**config.mk**
```make
export PLATFORM = asap7
export DESIGN_NAME = sync_rr_arbiter_flat
export DESIGN_NICKNAME = d
export VERILOG_FILES = /design/src/rtl/sync_rr_arbiter_if.sv /design/src/rtl/sync_rr_arbiter.sv /design/src/flat_wrapper.sv
export SDC_FILE = /design/constraint.sdc
export NUM_CORES = 1
export LEC_CHECK = 0
export BUFFER_PORTS_ARGS = -buffer_cell BUFx3_ASAP7_75t_R
export CAP_MARGIN = 25
export CORE_ASPECT_RATIO = 0.75
export CORE_MARGIN = 2.5
export CORE_UTILIZATION = 55
export CORNER = BC
export CTS_CLUSTER_DIAMETER = 8
export DETAILED_ROUTE_END_ITERATION = 10
export HOLD_SLACK_MARGIN = 5.0
export PLACE_DENSITY = 0.78
export SLEW_MARGIN = 20
export SYNTH_ARGS = -nofsm -noshare
export SYNTH_HDL_FRONTEND = slang
export SYNTH_SLANG_ARGS = --single-unit
```
**constraint.sdc**
```tcl
# times in ps, capacitances in fF
create_clock -name clk -period 270 [get_ports clk]
set_input_delay 13.5 -clock clk [delete_from_list [all_inputs] [get_ports clk]]
set_output_delay 13.5 -clock clk [all_outputs]
set_load 3 [all_outputs]
```
**src/rtl/sync_rr_arbiter_if.sv**
```systemverilog
// Handshake bundle between asynchronous requesters and the round-robin arbiter.
// master = requester/resource side, slave = arbiter side.
interface sync_rr_arbiter_if #(
   parameter int N_REQ = 4,
   parameter int ID_W  = $clog2(N_REQ)
);
   logic [N_REQ-1:0] req_async;
   logic             done;
   logic [N_REQ-1:0] grant;
   logic             grant_valid;
   logic [ID_W-1:0]  grant_id;
   logic             timeout_pulse;

   modport master (
      output req_async, done,
      input  grant, grant_valid, grant_id, timeout_pulse
   );

   modport slave (
      input  req_async, done,
      output grant, grant_valid, grant_id, timeout_pulse
   );
endinterface

```
**src/rtl/sync_rr_arbiter.sv**
```systemverilog
// Round-robin arbiter for asynchronous request lines: synchronize, edge-detect, latch, grant.
// Define SYNC_RR_ARB_TIMEOUT_EN to build the MAX_HOLD grant timeout.
module sync_rr_arbiter #(
   parameter int N_REQ       = 4,
   parameter int SYNC_STAGES = 2,
   parameter int MAX_HOLD    = 16,
   parameter int ID_W        = $clog2(N_REQ)
) (
   input  logic clk,
   input  logic reset_n,
   sync_rr_arbiter_if.slave bus
);

   if (N_REQ < 2 || N_REQ > 16 || SYNC_STAGES < 2 || MAX_HOLD < 2) begin : g_bad_param
      $error("sync_rr_arbiter: parameter out of range");
   end

   typedef enum logic [1:0] {IDLE, GRANT, RELEASE} state_e;

   state_e                              state_q, state_d;
   logic [SYNC_STAGES-1:0][N_REQ-1:0]   sync_q, sync_d;
   logic [N_REQ-1:0]                    hist_q, hist_d;
   logic [N_REQ-1:0]                    pending_q, pending_d;
   logic [N_REQ-1:0]                    grant_q, grant_d;
   logic [ID_W-1:0]                     grant_id_q, grant_id_d;
   logic [ID_W-1:0]                     last_id_q, last_id_d;
   logic [N_REQ-1:0]                    rise, clr;
   logic [ID_W-1:0]                     hi_id, lo_id, sel_id;
   logic                                hi_found, lo_found;

`ifdef SYNC_RR_ARB_TIMEOUT_EN
   localparam int CNT_W = $clog2(MAX_HOLD);
   logic [CNT_W-1:0] cnt_q, cnt_d;
   logic             timeout_q, timeout_d;
`endif

   always_comb begin
      sync_d[0] = bus.req_async;
      for (int s = 1; s < SYNC_STAGES; s++) sync_d[s] = sync_q[s-1];
      hist_d = sync_q[SYNC_STAGES-1];
      rise   = sync_q[SYNC_STAGES-1] & ~hist_q;
   end

   // Lowest pending index above last_id wins; otherwise wrap to the lowest at or below it.
   always_comb begin
      hi_found = 1'b0;
      lo_found = 1'b0;
      hi_id    = '0;
      lo_id    = '0;
      for (int i = N_REQ-1; i >= 0; i--) begin
         if (pending_q[i]) begin
            if (ID_W'(i) > last_id_q) begin
               hi_found = 1'b1;
               hi_id    = ID_W'(i);
            end else begin
               lo_found = 1'b1;
               lo_id    = ID_W'(i);
            end
         end
      end
      sel_id = hi_found ? hi_id : lo_id;
   end

   always_comb begin
      state_d    = state_q;
      grant_d    = grant_q;
      grant_id_d = grant_id_q;
      last_id_d  = last_id_q;
      clr        = '0;
`ifdef SYNC_RR_ARB_TIMEOUT_EN
      cnt_d      = cnt_q;
      timeout_d  = 1'b0;
`endif
      case (state_q)
         IDLE: begin
            if (hi_found || lo_found) begin
               state_d    = GRANT;
               grant_d    = N_REQ'(1) << sel_id;
               grant_id_d = sel_id;
               clr        = N_REQ'(1) << sel_id;
`ifdef SYNC_RR_ARB_TIMEOUT_EN
               cnt_d      = '0;
`endif
            end
         end
         GRANT: begin
`ifdef SYNC_RR_ARB_TIMEOUT_EN
            cnt_d = cnt_q + 1'b1;
`endif
            if (bus.done) begin
               state_d    = RELEASE;
               grant_d    = '0;
               grant_id_d = '0;
               last_id_d  = grant_id_q;
`ifdef SYNC_RR_ARB_TIMEOUT_EN
            end else if (cnt_q == CNT_W'(MAX_HOLD-1)) begin
               state_d    = RELEASE;
               grant_d    = '0;
               grant_id_d = '0;
               last_id_d  = grant_id_q;
               timeout_d  = 1'b1;
`endif
            end
         end
         RELEASE: state_d = IDLE;
         default: state_d = IDLE;
      endcase
      // A new edge landing on the clear cycle re-queues the request.
      pending_d = (pending_q & ~clr) | rise;
   end

   always_ff @(posedge clk or negedge reset_n) begin
      if (!reset_n) begin
         state_q    <= IDLE;
         sync_q     <= '0;
         hist_q     <= '0;
         pending_q  <= '0;
         grant_q    <= '0;
         grant_id_q <= '0;
         last_id_q  <= ID_W'(N_REQ-1);
`ifdef SYNC_RR_ARB_TIMEOUT_EN
         cnt_q      <= '0;
         timeout_q  <= 1'b0;
`endif
      end else begin
         state_q    <= state_d;
         sync_q     <= sync_d;
         hist_q     <= hist_d;
         pending_q  <= pending_d;
         grant_q    <= grant_d;
         grant_id_q <= grant_id_d;
         last_id_q  <= last_id_d;
`ifdef SYNC_RR_ARB_TIMEOUT_EN
         cnt_q      <= cnt_d;
         timeout_q  <= timeout_d;
`endif
      end
   end

   assign bus.grant       = grant_q;
   assign bus.grant_valid = |grant_q;
   assign bus.grant_id    = grant_id_q;
`ifdef SYNC_RR_ARB_TIMEOUT_EN
   assign bus.timeout_pulse = timeout_q;
`else
   assign bus.timeout_pulse = 1'b0;
`endif

endmodule

```
**src/flat_wrapper.sv**
```systemverilog
// flat-port wrapper written by rule: the top's interface ports become plain ports
module sync_rr_arbiter_flat 
#(
   parameter int N_REQ       = 4,
   parameter int SYNC_STAGES = 2,
   parameter int MAX_HOLD    = 16,
   parameter int ID_W        = $clog2(N_REQ)
)
  (clk, reset_n, bus_req_async, bus_done, bus_grant, bus_grant_valid, bus_grant_id, bus_timeout_pulse);
  sync_rr_arbiter_if #(.N_REQ(N_REQ), .ID_W(ID_W)) bus_i ();
  input  logic clk;
  input  logic reset_n;
  input wire logic [$bits(bus_i.req_async)-1:0] bus_req_async;
  input wire logic [$bits(bus_i.done)-1:0] bus_done;
  output wire logic [$bits(bus_i.grant)-1:0] bus_grant;
  output wire logic [$bits(bus_i.grant_valid)-1:0] bus_grant_valid;
  output wire logic [$bits(bus_i.grant_id)-1:0] bus_grant_id;
  output wire logic [$bits(bus_i.timeout_pulse)-1:0] bus_timeout_pulse;
  assign bus_i.req_async = bus_req_async;
  assign bus_i.done = bus_done;
  assign bus_grant = bus_i.grant;
  assign bus_grant_valid = bus_i.grant_valid;
  assign bus_grant_id = bus_i.grant_id;
  assign bus_timeout_pulse = bus_i.timeout_pulse;
  sync_rr_arbiter #(.N_REQ(N_REQ), .SYNC_STAGES(SYNC_STAGES), .MAX_HOLD(MAX_HOLD), .ID_W(ID_W)) u_core (.clk(clk), .reset_n(reset_n), .bus(bus_i));
endmodule
```
Word-level counts from Yosys, hierarchy flattened
Cells that the tools add are included.

Register bits: 26. Input bits: 7. Output and inout bits: 8. Logic and storage cells: 65.

$lt $le $gt $ge: 3. Equality and inequality tests: 3. Shift-type cells: 1. Muxes and demuxes: 38. Bitwise logic cells: 5. Reduce and logical (&&, ||, !) cells: 7.

Operators by type and width (count): 2-bit 2-to-1 mux (18); 4-bit 2-to-1 mux (4); 1-bit 2-to-1 mux (13); 4-bit bitwise AND (2); 4-bit NOT (2); 2-bit case mux with 2 select lines (2); 4-bit case mux with 2 select lines (1); 2-bit greater-than comparator, first input constant (2); 4-bit bitwise OR (1); 2-bit AND reduction (2); 4-bit OR reduction (1); 1-bit by 2-bit << shifter with 4-bit output, first input constant (1); 3-bit AND reduction (1); 2-bit by 1-bit equality test with 1-bit output, second input constant (1); 1-bit by 2-bit greater-than comparator with 1-bit output, first input constant (1); 2-bit zero test (1); 2-bit by 1-bit != test with 1-bit output, second input constant (1); 2-bit != test, second input constant (1); 2-bit nonzero test (1); 1-bit logical OR (1).

Logic depth before layout (Yosys ltp)
Gate-level depths: netlist (run 1).

Word-level depth: 15. Gate-level depth with buffers: 5. Depth with buffers taken out: 5.

Worst setup path after synthesis (run 1)
Ideal clock, no wire load.

Path kind: register to register. Start: reg u_core.pending_q[1]. End: reg u_core.grant_q[3] (netlist: u_core.bus.grant[3]). Library setup time: 14.7 ps. Arrival time: 155.3 ps. Required time: 255.3 ps. Setup slack: 100.1 ps. Cell stages (with the launch flop): 6. Buffers on the path: 0. Clock period less this slack: 169.9 ps. Cell sequence: DFFASRHQNx1 -> INVx2 -> AND2x2 -> OA222x2 -> AND5x1 -> AO21x2.

Longest elaborated chain between the ends: 6. Elaborated cells on any way between the ends: 13. Those cells by class: eq/ne (1); shift (1); mux (9); reduce/logical (2).

Ends and longest elaborated chain: start: declaration (line sync_rr_arbiter.sv:23) `logic [N_REQ-1:0] pending_q, pending_d;`; start signal: assignment (line sync_rr_arbiter.sv:129) `pending_q <= pending_d;`; 2-bit 2-to-1 mux (2 in a row) (line sync_rr_arbiter.sv:51) `if (pending_q[i]) begin`; 2-bit 2-to-1 mux (line sync_rr_arbiter.sv:61) `sel_id = hi_found ? hi_id : lo_id;`; 1-bit by 2-bit << shifter with 4-bit output (line sync_rr_arbiter.sv:78) `grant_d = N_REQ'(1) << sel_id;`; 4-bit 2-to-1 mux (line sync_rr_arbiter.sv:76) `if (hi_found || lo_found) begin`; 4-bit case mux with 2 select lines (line sync_rr_arbiter.sv:74) `case (state_q)`; end signal: assignment (line sync_rr_arbiter.sv:130) `grant_q <= grant_d;`; end: declaration (line sync_rr_arbiter.sv:24) `logic [N_REQ-1:0] grant_q, grant_d;`.

Parallel ways exist; a longest one is shown, timed or not. The select of a mux whose other input is x is not followed. A chain may end at the register's enable or synchronous reset.

Worst setup path in the final report (run 1)
Ends and elaborated chain as after synthesis.

==> metrics.md, run 1 <==
| Metric | Value |
|---|---|
| Run status | finished, final reports clean |
| Share of the core filled with cells in the final layout | 77.25% |
| Top_reg_cell synth | DFFASRHQNx1_ASAP7_75t_R |
| Leading area contributor after synthesis | DFFASRHQNx1_ASAP7_75t_R |
| Crit path capture type | flop |
| Max Freq | 5453 MHz |
| Number of top-level pins | 15 |
| Number of antenna repair diodes | 0 |
| Slowest stage cell, crit path | DFFASRHQNx1_ASAP7_75t_R |
| Routability cong. | 0.4893 |
| Core Box Area | 26.59 um2 |
| Resized cells post-CTS | 0 |
| Pwr/cell area | 26,390 mW/mm2 |
| CTS tree | done |
| Relative slew margins | 71.13% |
| Warnings, synthesis | 1 |
| Total of endpoints with negative setup slack in the final report | 0 |
| Part of the Yosys area used for sequential elements | 62.19% |
| Number of vias per cell | 5.674 |
| First-iteration detailed-routing DRC count | 41 |
| Worst R2R Setup Slack | 87 ps |
| Pin count of the biggest net entering global routing | 27 |
| Worst Hold Class | in2reg |
| Startpoint of the tightest hold check path | bus_req_async[2] |
| Count of buffers from port buffering | 13 |
| Worst Hold Endpoint | u_core.sync_d[6] |
| Max-capacitance violation count | 0 |
| Cell depth of the worst min-delay path | 4 |
| Post-Place Worst Slack | 94.84 ps |
| Crit-path cells | INVx2, AND2x2, OA222x2, AND5x1, AO21x2 |
| Number of buffers between clock root and the deepest sink | 2 |
| Skew final | 3.686 ps |
| Clock-pin slew on the worst setup and hold paths | 33 ps |
| Average wire length per cell after detail routing | 1.468 um |
| Final number of hold-violating endpoints | 0 |
| Post-synthesis adder-cell area fraction | 0% |
| Startpoint type of the worst setup path | flop |
| Cell Area, Synth | 15.85 um2 |
| Cells after synthesis | 99 |
| Top post-synthesis cells by area | DFFASRHQNx1_ASAP7_75t_R, INVx1_ASAP7_75t_R, OR3x1_ASAP7_75t_R |
| Required time worst endpoint | 295 ps |
| Static power due to leakage | 8.723 nW |
| Arrival time of data at the critical path endpoint | 209 ps |
| First-pass GRT wire length | 444 um |
| Slew Viols, Final | 0 |
| Largest vdd supply drop | 4705 uV |
| Mean post-synth cell area | 0.1601 um2 |
| Final min period | 183.4 ps |
| Synthesis-to-layout area growth | 29.63% |
| Number of antenna-violating nets in the routed design | 0 |
| Transition time of the tightest slew-check pin | 92.38 ps |
| CTS sink cnt | 26 |
| Most common cell in the synthesized netlist | DFFASRHQNx1_ASAP7_75t_R |
| Unrepaired setup endpoints after global routing | no |
| Die Footprint | 108.1 um2 |
| Total global-route track usage | 3.187% |
| Xor/xnor share of the synthesized area | 0% |
| Final WL | 279 um |
| Filler-free cell count of the finished design | 190 |
| Std cell rows | 16 |
| Post-CTS Repair Setup Buffers | 0 |
| Main combinational cell family by area after synthesis | compound AO/OA/AOI/OAI gates |
| FFs w/ async S/R, synth | 100.0% |
| Final critical-path share of the clock period | 67.92% |
| Number of buffers created by CTS | 3 |
| Number of distinct library cells after synthesis | 26 |
| Max incr delay on CP | 64 ps |
| Drt first pass iters | 3 |
| Endpoint of the worst-slack reg-to-reg timing path | u_core.bus.grant[3] |
| # nets final | 166 |
| Fin Setup TNS | 0 ps |
| Fraction of layout instances using a drive strength above 1 | 31.01% |
| Routed vias | 1,078 |
| Initial Utilization | 59.59% |
| Critical path buffer and inverter count | 1 |
| Chip width | 11.20 um |
| HPWL after DPL | 202.5 um |
| Worst Path Class, Setup | reg2reg |
| FF-to-FF Start | u_core.pending_q[1] |
| Compound-gate portion of the synthesized area | 14.72% |
| Number of global-route vias before repair | 913 |
| Library cell used as clock root buffer | BUFx2_ASAP7_75t_R |
| Chip Height | 9.649 um |
| Top-area cell type share of the netlist area | 62.19% |
| Reg2reg path depth | 5 |
| Placed insts | 167 |
| Max H-tree Level | 1 |
| Fraction of the mapped netlist area in simple logic gates | 13.80% |
| Setup slack after layout | 86.62 ps |
| Clock latency reported for the late side of the worst-skew pair | 38 ps |
| Detailed-route DRC error count | 0 |
| Top Family by Delay on Critical Path | flip-flops |
| Synth top cells by count | DFFASRHQNx1_ASAP7_75t_R, INVx1_ASAP7_75t_R, OR3x1_ASAP7_75t_R |
| Flip-flop and latch count after synthesis | 26 |
| Critical-path maximum fanout | 5 |
| Worst hold margin | 6.051 ps |
| Residual overflow from global routing | 0 |
-- kinds of logic after synthesis --
logic type             Yosys count
buffers and inverters           29
AND/OR/NAND/NOR                 24
AO/OA/AOI/OAI                   18
flip-flops                      26
other                            2
-- worst reg2reg max path: stages (launching register included) --
cell and delay (ps):
DFFASRHQNx1_ASAP7_75t_R 64, INVx2_ASAP7_75t_R 16, AND2x2_ASAP7_75t_R 16, OA222x2_ASAP7_75t_R 26, AND5x1_ASAP7_75t_R 33, AO21x2_ASAP7_75t_R 15
-- metrics by stage --
step,total power (W),cell area [um2]
finish,0.0005422,20.54
global route,0.0005600,20.54
CTS,0.0005423,20.32
detailed placement,0.0004771,18.87
global placement,0.0004725,18.87
floorplan,0.0004262,16.94
-- worst max path at each step --
stage | from | to | slack, ps | cells past startpoint
finish | u_core.pending_q[1] | u_core.bus.grant[3] | 87 | 5
detailed placement | u_core.pending_q[1] | u_core.bus.grant[3] | 95 | 5
CTS | u_core.pending_q[1] | u_core.bus.grant[3] | 88 | 5
global placement | u_core.pending_q[1] | u_core.bus.grant[3] | 98 | 5
floorplan | u_core.pending_q[1] | u_core.bus.grant[3] | 100 | 5
global route | u_core.pending_q[1] | u_core.bus.grant[3] | 85 | 5
-- registers in the layout, indices dropped and copies added, names as in the netlist --
| name | cells |
|---|---|
| u_core.bus.grant | 4 |
| u_core.sync_d | 4 |
| u_core.bus.grant_id | 2 |
| u_core.hist_q | 4 |
| u_core.last_id_q | 2 |
| u_core.state_q | 2 |
| u_core.pending_q | 4 |
| u_core.hist_d | 4 |
-- power breakdown --
part,internal [W],switching (W)
combinational,0.000125,0.000127
clock,0.0000175,0.0000455
sequential,0.000181,0.0000467
-- cell type report --
cell class | instances | area [um2]
repair buffers | 32 | 2.522
flip-flops and latches | 26 | 9.856
fillers | 134 | 6.051
clock inverters | 1 | 0.07290
clock buffers | 3 | 0.2187
tie cells | 27 | 1.181
inverters | 27 | 1.239
multi-input cells | 42 | 4.520
well taps | 32 | 0.9331
-- timing repair --
action	in CTS	in global routing
hold buffers	16	3
endpoints found under the hold margin	32	4
setup endpoints to repair	0	0
-- cells in the final DEF, fill, tap and decap left out, types with 2 or more instances in the layout --
master	count
AND2x2_ASAP7_75t_R	2
AND3x1_ASAP7_75t_R	3
AND4x1_ASAP7_75t_R	3
AO21x1_ASAP7_75t_R	2
AO221x1_ASAP7_75t_R	2
AO22x2_ASAP7_75t_R	2
BUFx2_ASAP7_75t_R	22
BUFx3_ASAP7_75t_R	13
DFFASRHQNx1_ASAP7_75t_R	26
INVx1_ASAP7_75t_R	25
NAND2x1_ASAP7_75t_R	5
NOR2x1_ASAP7_75t_R	2
OA21x2_ASAP7_75t_R	3
OAI21x1_ASAP7_75t_R	2
OAI22x1_ASAP7_75t_R	2
OR3x1_ASAP7_75t_R	7
TIEHIx1_ASAP7_75t_R	26
-- per-layer routing --
metal | share of wire (%) | vias to the layer above | global-route usage (%) | wire, um
M3 | 49 | 61 | 5.844 | 136
M6 | 0 | 0 | 0 | 0
M2 | 36 | 599 | 7.050 | 101
M4 | 11 | 9 | 1.983 | 32
M1 | - | 409 | - | -
M7 | 0 | - | 0 | 0
M5 | 2.9 | 0 | 0.6706 | 8
Power figures use the tool's default switching activity.
==> run 2, diff against run 1 <==
Settings changed: ABC_AREA set to 1, PLACE_DENSITY 0.78 to 0.77.
Clock period 270 ps to 170 ps, I/O delays scaled along.
==> run 2 against run 1 <==
Net effect: critical path depth rose by 2; register-to-register slack got worse by 81 ps; worst setup slack got worse by 81 ps; sequential share of layout area fell by 6.1 points; maximum frequency rose by 11%; worst hold slack improved by 2.8 ps; core utilization rose by 1.8 points; largest power group unchanged; sequential cell count did not move; design area rose by 14%; via count rose by 8.9%; count of clock-buffer cells in the layout did not move; synthesized cell count rose by 14%.
==> metrics.md, run 2 <==
| Metric | Value |
|---|---|
| CTS sink cnt | 26 |
| Top-area cell type share of the netlist area | 55.50% |
| Clock-pin slew on the worst setup and hold paths | 33 ps |
| Critical-path maximum fanout | 4 |
| Number of global-route vias before repair | 1,093 |
| Routed vias | 1,174 |
| Average wire length per cell after detail routing | 1.468 um |
| Highest metal layer with signal wires | M5 |
| Part of the Yosys area used for sequential elements | 55.50% |
| Std cell rows | 17 |
| Total of endpoints with negative setup slack in the final report | 0 |
| Top_reg_cell synth | DFFASRHQNx1_ASAP7_75t_R |
| Beginning of the critical path | u_core.pending_q[3] |
| First-iteration detailed-routing DRC count | 29 |
| Number of distinct library cells after synthesis | 23 |
| Amount of wire on M4 after detailed routing | 38 um |
| Cells after synthesis | 113 |
| Final WL | 317 um |
| Worst Hold Class | in2reg |
| Cell Area, Synth | 17.76 um2 |
| Pwr/cell area | 44,510 mW/mm2 |
| Crit-path cells | INVx2, OAI21x1, INVx1, AOI21x1, OAI21x1, OAI21x1, NAND2x2 |
| Number of buffers created by CTS | 3 |
| Top post-synthesis cells by area | DFFASRHQNx1_ASAP7_75t_R, OAI21x1_ASAP7_75t_R, NAND2x1_ASAP7_75t_R |
| Residual overflow from global routing | 0 |
| Commonest non-fill, non-tap cells in the layout | DFFASRHQNx1_ASAP7_75t_R, TIEHIx1_ASAP7_75t_R, BUFx2_ASAP7_75t_R, INVx1_ASAP7_75t_R, BUFx3_ASAP7_75t_R |
| Max-capacitance violation count | 0 |
| Arrival time of data at the critical path endpoint | 192 ps |
| Slew Viols, Final | 0 |
| Final min period | 164.6 ps |
| First-pass GRT wire length | 519 um |
| Initial Utilization | 59.70% |
| Max Freq | 6075 MHz |
| Number of antenna-violating nets in the routed design | 0 |
| Max H-tree Level | 1 |
| Chip Height | 9.921 um |
| Number of top-level pins | 15 |
| CTS tree | done |
| Leading area contributor after synthesis | DFFASRHQNx1_ASAP7_75t_R |
| Flip-flop and latch count after synthesis | 26 |
| Count of buffers from port buffering | 13 |
| Startpoint type of the worst setup path | flop |
| Mean post-synth cell area | 0.1572 um2 |
| Largest vdd supply drop | 11,450 uV |
| Die Footprint | 114.7 um2 |
| Share of the core filled with cells in the final layout | 79.07% |
| Pin count of the biggest net entering global routing | 27 |
| Required time worst endpoint | 197 ps |
| Transition time of the tightest slew-check pin | 85.35 ps |
| Crit path capture type | flop |
| DR WL M3 | 156 um |
| Number of buffers between clock root and the deepest sink | 2 |
| Synthesis-to-layout area growth | 32.43% |
| Placed insts | 187 |
| Most common cell in the synthesized netlist | DFFASRHQNx1_ASAP7_75t_R |
| Fraction of layout instances using a drive strength above 1 | 35.71% |
| Top Family by Delay on Critical Path | compound AO/OA/AOI/OAI gates |
| Worst Path Class, Setup | reg2reg |
| Filler-free cell count of the finished design | 216 |
| Synth top cells by count | DFFASRHQNx1_ASAP7_75t_R, INVx1_ASAP7_75t_R, OAI21x1_ASAP7_75t_R |
| Chip width | 11.56 um |
| Startpoint of the tightest hold check path | bus_done |
| Final number of hold-violating endpoints | 0 |
| Final critical-path share of the clock period | 96.84% |
| Drt first pass iters | 4 |
| Slowest stage cell, crit path | DFFASRHQNx1_ASAP7_75t_R |
| Routability cong. | 0.5012 |
| Core Box Area | 29.74 um2 |
| Run status | finished, final reports clean |
| Relative slew margins | 73.33% |
| Static power due to leakage | 10.71 nW |
| FF-to-FF Start | u_core.pending_q[3] |
| Detailed-route DRC error count | 0 |
| Library cell used as clock root buffer | BUFx2_ASAP7_75t_R |
| Number of vias per cell | 5.435 |
| Number of antenna repair diodes | 0 |
| Unrepaired setup endpoints after global routing | yes |
| Critical path buffer and inverter count | 2 |
| FFs w/ async S/R, synth | 100.0% |
| Clock latency reported for the late side of the worst-skew pair | 38 ps |
| Most numerous cell on the critical path | OAI21x1_ASAP7_75t_R |
| Warnings, synthesis | 1 |
| HPWL after DPL | 233.9 um |
| Total global-route track usage | 3.497% |
| WL M2 | 114 um |
| # nets final | 190 |
| Filler cells | 136 |
| Skew final | 3.984 ps |
| Max incr delay on CP | 55 ps |
run 2: stage by stage:
step / total power [W] / hold WS (ps) / setup TNS [ps] / area [um2] / setup slack [ps]
finish: 0.001047 / 8.868 / 0 / 23.52 / 5.379
global route: 0.001085 / 6.909 / -0.8183 / 23.52 / -0.6226
CTS: 0.001022 / 8.172 / 0 / 23.17 / 2.316
detailed placement: 0.0009026 / 8.827 / 0 / 21.13 / 2.299
global placement: 0.0008958 / 8.738 / 0 / 21.13 / 4.825
floorplan: 0.0007911 / -17.29 / 0 / 18.85 / 5.827
run 2: cell type report:
class	count	area (um2)	area share (%)
Clock buffer	3	0.2187	0.9299
Sequential cell	26	9.856	41.91
Multi-Input combinational cell	53	6.080	25.85
Inverter	28	1.356	5.766
Clock inverter	1	0.07290	0.3100
Tap cell	34	0.9914	4.216
Timing Repair Buffer	44	3.762	16.00
Tie cell	27	1.181	5.022
run 2: logic make-up (layout without fill, tap and decap cells):
logic type | after synthesis | after routing | synth area share, %
simple gates | 27 | 27 | 16.34
other cells | 2 | 27 | 0.4926
flops | 26 | 26 | 55.50
buf+inv | 32 | 76 | 10.10
compound gates | 26 | 26 | 17.57
run 2: path summary, 6_finish.rpt:
path | end | slack, ps | depth (start not counted)
min reg2reg | u_core.hist_d[3] | 30 | 1
max | u_core.pending_q[2] | 5 | 7
min in group asynchronous | u_core.hist_d[0] | 9 | 4
max in group asynchronous | u_core.last_id_q[1] | 116 | 4
max reg2reg | u_core.pending_q[2] | 5 | 7
min | u_core.state_q[0] | 9 | 5
run 2: repair_timing:
item | in CTS | in global routing
pin swaps | 0 | 1
endpoints found under the setup margin | 6 | 6
endpoints found under the hold margin | 34 | 0
hold buffers | 22 | 0
setup buffers | 1 | 2
gates resized for setup | 0 | 2
run 2: power breakdown:
part / internal (W) / total, W / switching (W)
registers: 0.000280 / 0.000325 / 0.0000457
logic: 0.000251 / 0.000623 / 0.000372
clock network: 0.0000278 / 0.0000989 / 0.0000711
total: 0.000558 / 0.00105 / 0.000488
run 2: layer usage:
metal	GRT usage, %	up-vias
M2	7.249	646
M4	2.346	12
M3	6.672	64
M1	-	452
M6	0	0
M5	0.8565	0
M7	0	-
run 2: worst register-to-register path, stage by stage, from the launching register on:
cell                     delay [ps]
DFFASRHQNx1_ASAP7_75t_R          55
INVx2_ASAP7_75t_R                18
OAI21x1_ASAP7_75t_R              18
INVx1_ASAP7_75t_R                12
AOI21x1_ASAP7_75t_R               9
OAI21x1_ASAP7_75t_R              21
OAI21x1_ASAP7_75t_R              14
NAND2x2_ASAP7_75t_R               9
==> run 3, diff against run 2 <==
Settings changed: GPL_ROUTABILITY_DRIVEN set to 0, RECOVER_POWER set to 100.
==> run 3 against run 2 <==
Net effect: via count grew 2.1%; core utilization shrank 0.78 points; cell count is the same; design area shrank 0.99%; largest power group unchanged; first-iteration DRC count shrank 6.9%; die area is the same; routed wire length grew 0.32%; sequential power is essentially flat; maximum frequency shrank 0.12%.
==> metrics.md, run 3 (synthesis results as in run 2) <==
| Metric | Value |
|---|---|
| Max Freq | 6067 MHz |
| Largest vdd supply drop | 12,260 uV |
| Static power due to leakage | 10.37 nW |
| First-iteration detailed-routing DRC count | 27 |
| Clock-pin slew on the worst setup and hold paths | 33 ps |
| Residual overflow from global routing | 0 |
| Fin Setup TNS | 0 ps |
| Endpoint of the worst-slack reg-to-reg timing path | u_core.bus.grant[0] |
| Share of the core filled with cells in the final layout | 78.28% |
| Synthesis-to-layout area growth | 31.12% |
| Final min period | 164.8 ps |
| Final WL | 318 um |
| Initial Utilization | 59.70% |
| Worst hold margin | 8.656 ps |
| HPWL after DPL | 233.9 um |
| Chip Height | 9.921 um |
| Final critical-path share of the clock period | 96.96% |
| Slew Viols, Final | 0 |
| Transition time of the tightest slew-check pin | 85.92 ps |
| Required time worst endpoint | 194 ps |
| # nets final | 190 |
| Commonest non-fill, non-tap cells in the layout | BUFx2_ASAP7_75t_R, DFFASRHQNx1_ASAP7_75t_R, TIEHIx1_ASAP7_75t_R, INVx1_ASAP7_75t_R, OAI21x1_ASAP7_75t_R |
| Arrival time of data at the critical path endpoint | 189 ps |
| Worst R2R Setup Slack | 5 ps |
| Final number of hold-violating endpoints | 0 |
| Post-Place Worst Slack | 2.299 ps |
| Number of antenna-violating nets in the routed design | 0 |
| FF-to-FF Start | u_core.pending_q[2] |
| Number of global-route vias before repair | 1,093 |
| Core Box Area | 29.74 um2 |
| Number of buffers created by CTS | 3 |
| Chip width | 11.56 um |
| Average wire length per cell after detail routing | 1.472 um |
| Worst Path Class, Setup | reg2reg |
| Critical-path maximum fanout | 6 |
| CTS tree | done |
| Number of antenna repair diodes | 0 |
| Pwr/cell area | 44,330 mW/mm2 |
| Slowest stage cell, crit path | DFFASRHQNx1_ASAP7_75t_R |
| Skew final | 4.182 ps |
| Pin count of the biggest net entering global routing | 27 |
| Total global-route track usage | 3.497% |
| Number of buffers between clock root and the deepest sink | 2 |
| Worst Hold Class | in2reg |
| Number of vias per cell | 5.551 |
| Reg2reg path depth | 4 |
| Drt first pass iters | 2 |
| Crit path capture type | flop |
| Total cell area at the placement stage | 21.13 um2 |
| Max H-tree Level | 1 |
| Most common library cell in the layout ignoring fill and taps | BUFx2_ASAP7_75t_R |
| Max incr delay on CP | 55 ps |
| Clock latency reported for the late side of the worst-skew pair | 38 ps |
| Number of top-level pins | 15 |
| CTS sink cnt | 26 |
| Routed vias | 1,199 |
| Library cell used as clock root buffer | BUFx2_ASAP7_75t_R |
| Beginning of the critical path | u_core.pending_q[2] |
| Crit-path cells | AND4x1, NOR2x1, OR2x2, OAI22x1 |
| Setup slack after layout | 5.173 ps |
| Finished layout cell area | 23.28 um2 |
| Max-capacitance violation count | 0 |
| Fraction of layout instances using a drive strength above 1 | 35.16% |
| Std cell rows | 17 |
| Startpoint type of the worst setup path | flop |
| Detailed-route DRC error count | 0 |
| Unrepaired setup endpoints after global routing | yes |
| First-pass GRT wire length | 519 um |
| Total of endpoints with negative setup slack in the final report | 0 |
| Die Footprint | 114.7 um2 |
| Run status | finished, final reports clean |
| Count of buffers from port buffering | 13 |
| Relative slew margins | 73.15% |
| Worst setup endpoint | u_core.bus.grant[0] |
-- run 3: worst min path at each step --
stage,cells past startpoint,slack [ps],to,from
6_report,5,9,u_core.state_q[0],bus_done
2_1_floorplan,0,-17,u_core.last_id_q[0],reset_n
3_5_place_dp,1,9,u_core.sync_d[6],bus_req_async[2]
4_1_cts,5,8,u_core.state_q[0],bus_done
5_1_grt,5,7,u_core.state_q[0],bus_done
3_3_place_gp,1,9,u_core.sync_d[6],bus_req_async[2]
-- run 3: through the flow --
stage | cells | power, W
final | 216 | 0.001032
after global routing | 216 | 0.001069
after CTS | 214 | 0.001022
after detailed placement | 187 | 0.0009026
after global placement | 187 | 0.0008958
after floorplan | 138 | 0.0007911
-- run 3: routing by layer --
| layer | track usage (%) | vias up | wire (um) |
|---|---|---|---|
| M7 | 0 | - | 0 |
| M6 | 0 | 0 | 0 |
| M5 | 0.8565 | 0 | 6 |
| M4 | 2.346 | 12 | 39 |
| M3 | 6.672 | 76 | 157 |
| M2 | 7.249 | 659 | 113 |
| M1 | - | 452 | - |
-- run 3: power by group --
group	leakage, nW	internal, W	total, W	switching, W
sequential	3.04	0.000280	0.000325	0.0000456
combinational	7.15	0.000238	0.000608	0.000370
clock	0.179	0.0000278	0.0000994	0.0000716
-- run 3: layout make-up --
class                           count  area [um2]
Sequential cell                    26       9.856
Fill cell                         147       6.459
Multi-Input combinational cell     53       6.022
Timing Repair Buffer               44       3.587
Inverter                           28       1.356
Tie cell                           27       1.181
Tap cell                           34      0.9914
Clock buffer                        3      0.2187
Clock inverter                      1     0.07290
-- run 3: timing repair --
item | 4_1_cts | 5_1_grt
setup endpoints to repair | 6 | 6
pin swaps | 0 | 1
setup buffers | 1 | 2
hold buffers | 22 | 0
hold endpoints to repair | 34 | 0
gates resized for setup | 0 | 2
-- run 3: worst max-delay path, delay by kind of cell (launching register included) --
kind / cells / cell delay (ps)
DFF: 1 / 55
AOI/OAI and AO/OA: 1 / 16
and+or+nand+nor: 3 / 80
